File: src/rtl/rca_serial_add_ctrl.sv
// Byte-serial sequencer around an external 8-bit ripple-carry adder: chains carry across beats
// and emits registered sum bytes on a valid/ready stream. Define RCA_SIGNED_OVF_EN to add out_ovf.
module rca_serial_add_ctrl #(
  parameter int NUM_BYTES = 4,
  parameter int IDX_W     = 4
) (
  input  logic       clk,
  input  logic       rst_n,
  input  logic       in_valid,
  output logic       in_ready,
  input  logic [7:0] in_a,
  input  logic [7:0] in_b,
  input  logic       in_cin,
  output logic [7:0] add_a,
  output logic [7:0] add_b,
  output logic       add_cin,
  input  logic [7:0] add_sum,
  input  logic       add_cout,
  output logic       out_valid,
  input  logic       out_ready,
  output logic [7:0] out_sum,
  output logic       out_last,
  output logic       out_cout
`ifdef RCA_SIGNED_OVF_EN
  ,
  output logic       out_ovf
`endif
);

  localparam int DATA_W = 8;
  localparam logic [IDX_W-1:0] LAST_IDX = IDX_W'(NUM_BYTES - 1);

  typedef enum logic {FIRST, NEXT} state_t;

  state_t            state_q, state_d;
  logic [IDX_W-1:0]  idx_q, idx_d;
  logic              carry_q;
  logic              acc;
  logic              is_last;

  logic              vld_p1;
  logic [DATA_W-1:0] sum_p1;
  logic              last_p1;
  logic              cout_p1;

`ifdef RCA_SIGNED_OVF_EN
  logic              ovf_p1;

  // Same-sign operands whose top sum bit differs from them means the word overflowed.
  function automatic logic signed_ovf(input logic a_msb, input logic b_msb, input logic s_msb);
    return (a_msb == b_msb) && (s_msb != a_msb);
  endfunction
`endif

  assign in_ready = !vld_p1 | out_ready;
  assign acc      = in_valid & in_ready;
  assign is_last  = (idx_q == LAST_IDX);

  assign add_a    = in_a;
  assign add_b    = in_b;
  assign add_cin  = (state_q == FIRST) ? in_cin : carry_q;

  always_comb begin
    state_d = state_q;
    idx_d   = idx_q;
    if (acc) begin
      case (state_q)
        FIRST: begin
          if (NUM_BYTES == 1) begin
            state_d = FIRST;
            idx_d   = '0;
          end else begin
            state_d = NEXT;
            idx_d   = IDX_W'(1);
          end
        end
        NEXT: begin
          if (is_last) begin
            state_d = FIRST;
            idx_d   = '0;
          end else begin
            idx_d   = idx_q + IDX_W'(1);
          end
        end
        default: begin
          state_d = FIRST;
          idx_d   = '0;
        end
      endcase
    end
  end

  // Stage p0 -> p1: adder result captured on accept; a pop without a push empties the stage.
  always_ff @(posedge clk) begin
    if (!rst_n) begin
      state_q <= FIRST;
      idx_q   <= '0;
      carry_q <= 1'b0;
      vld_p1  <= 1'b0;
      sum_p1  <= '0;
      last_p1 <= 1'b0;
      cout_p1 <= 1'b0;
`ifdef RCA_SIGNED_OVF_EN
      ovf_p1  <= 1'b0;
`endif
    end else begin
      state_q <= state_d;
      idx_q   <= idx_d;
      if (acc) begin
        vld_p1  <= 1'b1;
        sum_p1  <= add_sum;
        carry_q <= add_cout;
        last_p1 <= is_last;
        cout_p1 <= is_last & add_cout;
`ifdef RCA_SIGNED_OVF_EN
        ovf_p1  <= is_last & signed_ovf(in_a[DATA_W-1], in_b[DATA_W-1], add_sum[DATA_W-1]);
`endif
      end else if (out_ready) begin
        vld_p1  <= 1'b0;
      end
    end
  end

  assign out_valid = vld_p1;
  assign out_sum   = sum_p1;
  assign out_last  = last_p1;
  assign out_cout  = cout_p1;
`ifdef RCA_SIGNED_OVF_EN
  assign out_ovf   = ovf_p1;
`endif

endmodule

File: config.mk
export PLATFORM = ihp-sg13g2
export DESIGN_NAME = rca_serial_add_ctrl
export DESIGN_NICKNAME = d
export VERILOG_FILES = /design/src/rtl/rca_serial_add_ctrl.sv
export SDC_FILE = /design/constraint.sdc
export NUM_CORES = 1
export LEC_CHECK = 0
export ABC_AREA = 1
export BUFFER_PORTS_ARGS = -buffer_cell sg13g2_buf_2
export CORE_AREA = 18 18 81 84
export DETAILED_ROUTE_END_ITERATION = 10
export DIE_AREA = 0 0 99 102
export PLACE_DENSITY_LB_ADDON = 0.12
export SLEW_MARGIN = 10
export SYNTH_ARGS = -nofsm -noshare
export SYNTH_HDL_FRONTEND = slang
export SYNTH_SLANG_ARGS = --single-unit
File: constraint.sdc
create_clock -name clk -period 1.4 [get_ports clk]
set_clock_uncertainty 0.1 [all_clocks]
set_input_delay 0.28 -clock clk [delete_from_list [all_inputs] [get_ports clk]]
set_output_delay 0.28 -clock clk [all_outputs]
set_load 0.05 [all_outputs]
==> out/metrics.cfg, run 1 <==
[run_status]
status = finished clean

[cells_and_area]
diodes = 0
finalInstanceArea_um2 = 1911
fin_util = 0.4765
syn_to_final_growth_pct = 16.61
nets = 176
drive_above_1_share = 0.2653

[synthesis]
synth.area.top_cells = dfrbpq_1 51%, a21oi_1 7.8%, buf_1 7.5%
synth_seq_area_share = 0.5083
yosysTopAreaCellShare = 0.5083
synthesis.area_um2 = 1638
synthDistinctLibCells = 16
ys_ff_latch = 17
synth_warnings = 1
synth_area_leader_cell = dfrbpq_1
syn_inst = 112
avgSynthCellArea_um2 = 14.63

[drt]
drt-total-wl_um = 2797
drcViolationCount = 0
drtIter0Drc = 46
drt_first_pass_iters = 2
num_vias = 722
wl_per_cell_um = 19.03
routed_via_density = 4.912
final_antenna_net_count = 0

[critical_path]
cp_max_fo = 5
endpoint_kind = output pin
crit_type = reg2out
required_ps = 1020
worstPathArrival_ps = 760
startpoint_type = flop

[timing]
worstMarginPinSlew_ps = 171.4
fin_ws_ps = 260.7
min_period_ps = 1139
drv_fanout = 0
setup_viol = 0
finalSetupTns_ps = 0
rsz0062_at_grt = no
final_hold_viol_count = 0
hold_ws_ps = 168.9
maxSlewHeadroom = 0.9316
finalCritPeriodShare = 0.8138
slew_violations = 0
fmax_mhz = 877.7

[floorplanning]
die-area_um2 = 10100
die_w_um = 99
core_area_um2 = 4010
initial_utilization = 0.4086
ios = 59
die_h_um = 102
num_rows = 17
taps = 0

[power]
p_per_area_nw_per_um2 = 524.4
p_sw_frac = 0.2032
ir_drop_mv = 3.049
switchingPower_uw = 203.5
p_leak_uw = 0.1360
intPower_uw = 798.1
p_seq_frac = 0.691
power_frac_comb = 0.120
clock_power_share = 0.189

[global_routing]
grt_max_degree = 9
grt_antenna_before_repair = 0
grt_pass1_vias = 762
grt_pass1_wl_um = 4492
grtUsageTotal = 0.04224
overflow = 0

[cts]
cts.sinks = 17
cts_made_buffers = 5
clk_path_buf_depth = 2
cts_resized = 0
cts_root_buf = buf_2
post-cts-setup-buffers = 0
cts_tree = built
hold_buffers = 0
cts-htree-levels = 2
cts.clk_slew.worst_paths_ps = 60
clk_latency_ps = 190

[place]
numPortBuffers = 26
place.gp.congestion = 0.4395
place_area_um2 = 1849
dpl.hpwl_um = 2288
pre_cts_slack_ps = 280.3

[run]
maxCapViolCount = 0

[worst_hold_path]
hp-class = in2reg

==> cell usage in the layout, fill, tap and decap left out <==
cell type,netlist,layout
nor2b_1,4,4
nand2_1,12,12
a21oi_2,1,1
a21oi_1,14,14
inv_1,13,16
nand2_2,5,5
inv_4,2,2
nand3_1,7,7
buf_2,0,31
o21ai_1,9,9
tiehi,1,17
nand2b_1,1,1
nor2_1,6,6
buf_1,17,4
dfrbpq_1,17,17
mux2_1,1,1
==> critical path: stages (launching register included) <==
cell and delay, ps:
dfrbpq_1 240, mux2_1 180, buf_2 140
==> flip-flops by register name (all words and copies together), names as in the netlist <==
| register | flops |
|---|---|
| carry_q | 1 |
| idx_q | 4 |
| out_cout | 1 |
| out_last | 1 |
| out_sum | 8 |
| out_valid | 1 |
| state_q | 1 |
==> synth_stat cells <==
| cell | number |
|---|---|
| buf_1 | 17 |
| dfrbpq_1 | 17 |
| a21oi_1 | 14 |
| inv_1 | 13 |
| nand2_1 | 12 |
| o21ai_1 | 9 |
| nand3_1 | 7 |
| nor2_1 | 6 |
| nand2_2 | 5 |
| nor2b_1 | 4 |
| buf_8 | 2 |
| inv_4 | 2 |
| a21oi_2 | 1 |
| mux2_1 | 1 |
| nand2b_1 | 1 |
| tiehi | 1 |
==> path summary, 6_finish.rpt <==
| check | from | to | slack [ps] | cells past startpoint |
|---|---|---|---|---|
| max | state_q | add_cin | 260 | 2 |
| min | rst_n | idx_q[2] | 170 | 3 |
| max reg2reg | out_valid | out_sum[2] | 420 | 5 |
| min reg2reg | out_sum[0] | out_sum[0] | 190 | 2 |
==> metal layers <==
metal,part of all wire,wire length (um),global-route usage
Metal5,0,0,0
Metal4,0.011,30,0.001881
Metal3,0.44,1228,0.06577
Metal2,0.55,1538,0.1053
==> per-stage QoR <==
| step | total power (uW) | instances |
|---|---|---|
| after floorplan | 835.3 | 128 |
| after global placement | 821.8 | 139 |
| after detailed placement | 823.4 | 139 |
| after CTS | 1014 | 147 |
| after global routing | 1050 | 147 |
| final | 1002 | 147 |
==> logic make-up (layout without fill, tap and decap cells) <==
group           after synthesis  in the layout  share of synthesized area
simple gates                 35             35                     0.1794
buf+inv                      34             53                     0.1606
compound gates               24             24                     0.1362
flops                        17             17                     0.5083
other cells                   1             17                   0.004430
mux                           1              1                    0.01107
==> power by group through the flow <==
| stage | registers [uW] | clock network [uW] | logic, uW |
|---|---|---|---|
| 2_1_floorplan | 732 | 0 | 103 |
| 3_3_place_gp | 702 | 0 | 120 |
| 3_5_place_dp | 703 | 0 | 121 |
| 4_1_cts | 692 | 201 | 121 |
| 5_1_grt | 693 | 225 | 133 |
| 6_report | 692 | 190 | 120 |
==> area by class of cell <==
class                           instances  area (um2)
Fill cell                             256        2099
Timing Repair Buffer                   30       264.9
Clock inverter                          3       16.33
Sequential cell                        17       832.8
Multi-Input combinational cell         60       535.2
Clock buffer                            5       45.36
Inverter                               15       92.53
Tie cell                               17       123.4
No activity file was read; power rests on OpenSTA's default activity.
==> run 2: changes to the inputs <==
Settings changed: ABC_AREA 1 to 0, CORE_AREA 18 18 81 84 to default, CORE_MARGIN from default to 18, CORE_UTILIZATION from default to 39, DIE_AREA 0 0 99 102 to default.
Clock period 1.4 ns to 1 ns, I/O delays scaled along.
==> run 2 against run 1 <==
Against the previous run:
- sequential power up 39%
- worst setup slack worse by 230 ps
- sequential share of layout area up 0.065 points
- first-iteration DRC count down 46%
- wire length up 1.8%
- global-route usage up 0.084 points
- worst hold slack worse by 94 ps
- register-to-register slack worse by 360 ps
- combinational power up 32%
- synthesized area down 5.5%
- clock-buffer cell count unchanged
- critical path type unchanged
==> out/metrics.cfg, run 2 <==
[critical_path]
worstPathArrival_ps = 670
slowest_stage = dfrbpq_2
reg2reg_depth = 6
startpoint_type = flop
cpPeakStageDelay_ps = 210
crit_chain = mux2_1, buf_4
endpoint_kind = output pin
cp_max_fo = 2
required_ps = 700
crit_type = reg2out

[run]
maxCapViolCount = 0

[synthesis]
syn_inst = 97
avgSynthCellArea_um2 = 15.96
yosysTopAreaCellShare = 0.5381
synth_seq_area_share = 0.5381
synth.area.top_cells = dfrbpq_1 54%, nand2_1 8.9%, buf_1 8.0%
ys.flop_type = dfrbpq_1
synth_warnings = 1
synth.most_common_cell = nand2_1
synthDistinctLibCells = 21
synthesis.area_um2 = 1548
ys_ff_latch = 17
synth_area_leader_cell = dfrbpq_1
synth_common_cells = 19 x nand2_1, 17 x buf_1, 17 x dfrbpq_1

[power]
switchingPower_uw = 269.1
p_seq_frac = 0.692
totalPowerFinal_uw = 1388
ir_drop_mv = 6.819
p_leak_uw = 0.1219
power_frac_comb = 0.115
p_sw_frac = 0.1939
p_per_area_nw_per_um2 = 724.2
intPower_uw = 1118
clock_power_share = 0.193

[timing]
min_period_ps = 966.4
rsz0062_at_grt = yes
slew_violations = 0
finalCritPeriodShare = 0.9664
worstMarginPinSlew_ps = 139.4
drv_fanout = 0
fmax_mhz = 1035
final_hold_viol_count = 0
finalSetupTns_ps = 0
maxSlewHeadroom = 0.9444
setup_viol = 0

[global_routing]
grtUsageTotal = 0.04308
overflow = 0
grt_pass1_vias = 684
grt_max_degree = 8
grt_pass1_wl_um = 4298
grt_antenna_before_repair = 0

[drt]
metal2Wirelength_um = 1669
final_antenna_net_count = 0
routed_via_density = 4.848
num_vias = 669
routed-wl-metal3_um = 1129
drtIter0Drc = 25
drt_first_pass_iters = 4
drcViolationCount = 0
dr_wl_metal4_um = 47
drt-total-wl_um = 2847
wl_per_cell_um = 20.63

[cells_and_area]
nets = 167
final_cell_mix = 31 x buf_2, 19 x nand2_1, 17 x tiehi
nFillCells = 239
finalInstanceArea_um2 = 1916
largest_register_ffs = 8
drive_above_1_share = 0.3116
syn_to_final_growth_pct = 23.80
diodes = 0
final_common_cell = buf_2

[run_status]
status = finished clean

[cts]
cts.clk_slew.worst_paths_ps = 60
hold_buffers = 0
cts_made_buffers = 5
cts.sinks = 17
cts-htree-levels = 2
cts_tree = built
clk_path_buf_depth = 2
clk_latency_ps = 190
cts_root_buf = buf_2

[floorplanning]
die_h_um = 99.00
core_area_um2 = 3774
die_w_um = 99.00
die-area_um2 = 9800
ios = 59
taps = 0
initial_utilization = 0.4101
num_rows = 16

[place]
place.gp.congestion = 0.4748
place_area_um2 = 1813
dpl.hpwl_um = 2231
numPortBuffers = 26

[worst_hold_path]
hold_path_depth = 3
hp-class = in2reg

[run 2: changes by cell type in the layout (fill, tap and decap cells not counted), moves of 3 or more]
cell | previous run | this run
a21oi_1 | 14 | 10
buf_4 | 0 | 3
inv_1 | 16 | 6
nand2_1 | 12 | 19
nand2_2 | 5 | 1
nand3_1 | 7 | 2
o21ai_1 | 9 | 4
[run 2: timing repair]
action                                  CTS  global route
endpoints found under the setup margin    2             2
gates resized for setup                   2             2
setup buffers                             0             3
gates cloned                              0             0
[run 2: final timing paths]
check,endpoint,from,slack (ps)
setup / recovery,add_cin,state_q,30
hold / removal,out_sum[1],add_sum[1],70
hold reg to reg,out_sum[2],out_sum[2],200
setup reg to reg,out_sum[7],out_valid,60
[run 2: final cells by class]
class / count / area (um2) / area share
inverters: 3 / 16.33 / 0.008523
flip-flops and latches: 17 / 836.4 / 0.4366
repair buffers: 36 / 346.6 / 0.1809
clock inverters: 3 / 16.33 / 0.008523
tie cells: 17 / 123.4 / 0.06439
clock buffers: 5 / 45.36 / 0.02367
multi-input cells: 57 / 531.6 / 0.2775
[run 2: logic make-up (layout without fill, tap and decap cells)]
group / count (synthesis) / count (layout) / share of synthesized area
and+or+nand+nor: 37 / 37 / 0.2028
buffers and inverters: 22 / 47 / 0.1208
AOI/OAI and AO/OA: 17 / 17 / 0.1008
DFF: 17 / 17 / 0.5381
muxes: 2 / 2 / 0.02345
other: 1 / 17 / 0.004689
xor gates and xnor gates: 1 / 1 / 0.009379
[run 2: critical path, delay by kind of cell, from the launching register on]
family	cells	cell delay (ps)
buffers and inverters	1	110
DFF	1	210
muxes	1	160
[run 2: power by group through the flow]
stage          registers (uW)  clock network [uW]  logic (uW)
6_report                  961                 268         159
5_1_grt                   960                 314         173
4_1_cts                   959                 276         157
3_5_place_dp              974                   0         154
3_3_place_gp              974                   0         153
2_1_floorplan            1010                   0         134
[run 2: metrics by stage]
step / utilization / setup slack (ps) / hold slack (ps) / instances
4_1_cts: 0.4995 / 4.798 / 67.52 / 135
3_5_place_dp: 0.4803 / 18.78 / 188.5 / 127
6_report: 0.5077 / 33.58 / 74.45 / 138
5_1_grt: 0.5077 / -17.72 / 54.50 / 138
3_3_place_gp: 0.4803 / 36.44 / 183.3 / 127
2_1_floorplan: - / -61.82 / 177.7 / 113
[run 2: metal layers]
metal	vias to the layer above	track usage	share of wire
Metal5	-	0	0
Metal4	0	0.0005123	0.017
Metal3	14	0.06248	0.40
Metal2	280	0.1163	0.59
Metal1	375	-	-
==> run 3: changes to the inputs <==
Settings changed: CTS_CLUSTER_DIAMETER from default to 100.
Clock period 1 ns to 0.82 ns, I/O delays scaled along.
==> run 3 against run 2 <==
Against the previous run:
- the flow now finishes with violations (negative setup slack)
- die area unchanged
- clock-buffer cell count unchanged
- register-to-register slack got worse by 180 ps
- worst setup slack got worse by 150 ps
- flip-flop and latch count unchanged
- worst hold slack got worse by 26 ps
- combinational power increased by 73%
- cell area increased by 20%
- sequential power increased by 22%
- highest routed layer unchanged
- largest cell class unchanged
- critical endpoint is now out_sum[2]
==> out/metrics.cfg, run 3 (synthesized netlist as in run 2, its figures left out) <==
[run_status]
status = finished, violations left
violations = negative setup slack

[floorplanning]
num_rows = 16
core_area_um2 = 3774
taps = 0
initial_utilization = 0.4101
die_w_um = 99.00
ios = 59
die-area_um2 = 9800
die_h_um = 99.00

[critical_path]
reg2reg_from = out_valid
required_ps = 780
reg2reg_depth = 7
rrSetupSlack_ps = -120
worstPathArrival_ps = 900
crit_type = reg2reg
worst_r2r_endpoint = out_sum[2]
startpoint_type = flop
cp-startpoint = out_valid
endpoint_kind = flop
cp_max_fo = 7

[cells_and_area]
finalInstanceArea_um2 = 2293
final_cells = 153
final_common_cell = buf_2
nets = 182
syn_to_final_growth_pct = 48.18
final_cell_mix = 21 x buf_2, 18 x buf_1, 17 x tiehi
largest_register_ffs = 8
drive_above_1_share = 0.4118
diodes = 0

[place]
place_area_um2 = 1860
numPortBuffers = 26
place.gp.congestion = 0.4796
pre_cts_slack_ps = -126.8
dpl.hpwl_um = 2396
placed_cells = 134

[cts]
cts.clk_slew.worst_paths_ps = 60
clk_path_buf_depth = 2
cts_tree = built
cts.sinks = 17
cts-htree-levels = 2
cts_made_buffers = 5
clk_latency_ps = 180
hold_buffers = 0
cts_root_buf = buf_2

[drt]
wl_per_cell_um = 20.87
drcViolationCount = 0
drt_first_pass_iters = 4
final_antenna_net_count = 0
num_vias = 733
drtIter0Drc = 30
drt-total-wl_um = 3193
routed_via_density = 4.791

[timing]
fmax_mhz = 1063
min_period_ps = 941.0
rsz0062_at_grt = yes
finalSetupTns_ps = -1616
hold_ws_ps = 48.32
drv_fanout = 0
finalCritPeriodShare = 1.148
worstMarginPinSlew_ps = 185.1
setup_viol = 19
maxSlewHeadroom = 0.9262
fin_ws_ps = -121.0
final_hold_viol_count = 0
slew_violations = 0

[global_routing]
grt_pass1_wl_um = 4903
overflow = 0
grt_max_degree = 9
use_metal4 = 0.001537
grtUsageTotal = 0.04793
grt_pass1_vias = 782
grt_antenna_before_repair = 0
grtUsagemetal3 = 0.07934
metal2_usage = 0.1153
grt.busiest_layer = Metal2

[run]
maxCapViolCount = 0

[power]
p_per_area_nw_per_um2 = 770.8
ir_drop_mv = 5.617
p_leak_uw = 0.1098

[worst_hold_path]
worstHoldStart = add_sum[2]
hp-class = in2reg
hold_path_depth = 3
min_to = out_sum[2]

==> run 3: cell count changes in the layout (fill, tap and decap cells not counted), sizes merged <==
cell	previous run	this run
buf	41	56
==> run 3: cell type report <==
cell class                 count  area, um2
clock buffer                   5      45.36
sequential                    17      834.6
inverter                       3      16.33
timing repair buffer          51      649.6
multi-input combinational     57      607.8
tie                           17      123.4
fill                         205       1481
clock inverter                 3      16.33
==> run 3: what timing repair did <==
| action | in CTS | in global routing |
|---|---|---|
| pin swaps | 14 | 4 |
| setup buffers | 11 | 2 |
| endpoints found under the hold margin | 0 | 0 |
| gates resized for setup | 20 | 29 |
| endpoints found under the setup margin | 16 | 29 |
==> run 3: stage by stage <==
step,utilization,power (uW)
5_1_grt,0.6077,1836
6_report,0.6077,1768
3_3_place_gp,0.4928,1377
4_1_cts,0.5577,1729
2_1_floorplan,-,1392
3_5_place_dp,0.4928,1380
==> run 3: worst max-delay path by stage <==
stage                      end  depth (start not counted)
finish              out_sum[2]                          7
global route        out_sum[5]                          6
CTS                    add_cin                          2
detailed placement  out_sum[7]                          6
global placement    out_sum[4]                          6
floorplan             idx_q[0]                          5
==> run 3: per-layer routing <==
metal   share of wire  routed length [um]  up-vias
Metal1              -                   -      408
Metal2           0.56                1785      314
Metal3           0.43                1380       11
Metal4         0.0085                  27        0
Metal5              0                   0        -
==> run 3: worst max-delay path, cell delays in order (launching register included) <==
cell and delay [ps]:
dfrbpq_2 210, nand2b_2 90, buf_1 100, nand2_2 70, buf_8 80, buf_1 70
nand2_2 50, a21oi_2 50
==> run 3: report_power, final <==
group          switching, uW  total (uW)  internal (uW)
clock network            187         319            132
registers               16.2        1170           1160
logic                    143         275            132
total                    346        1770           1420
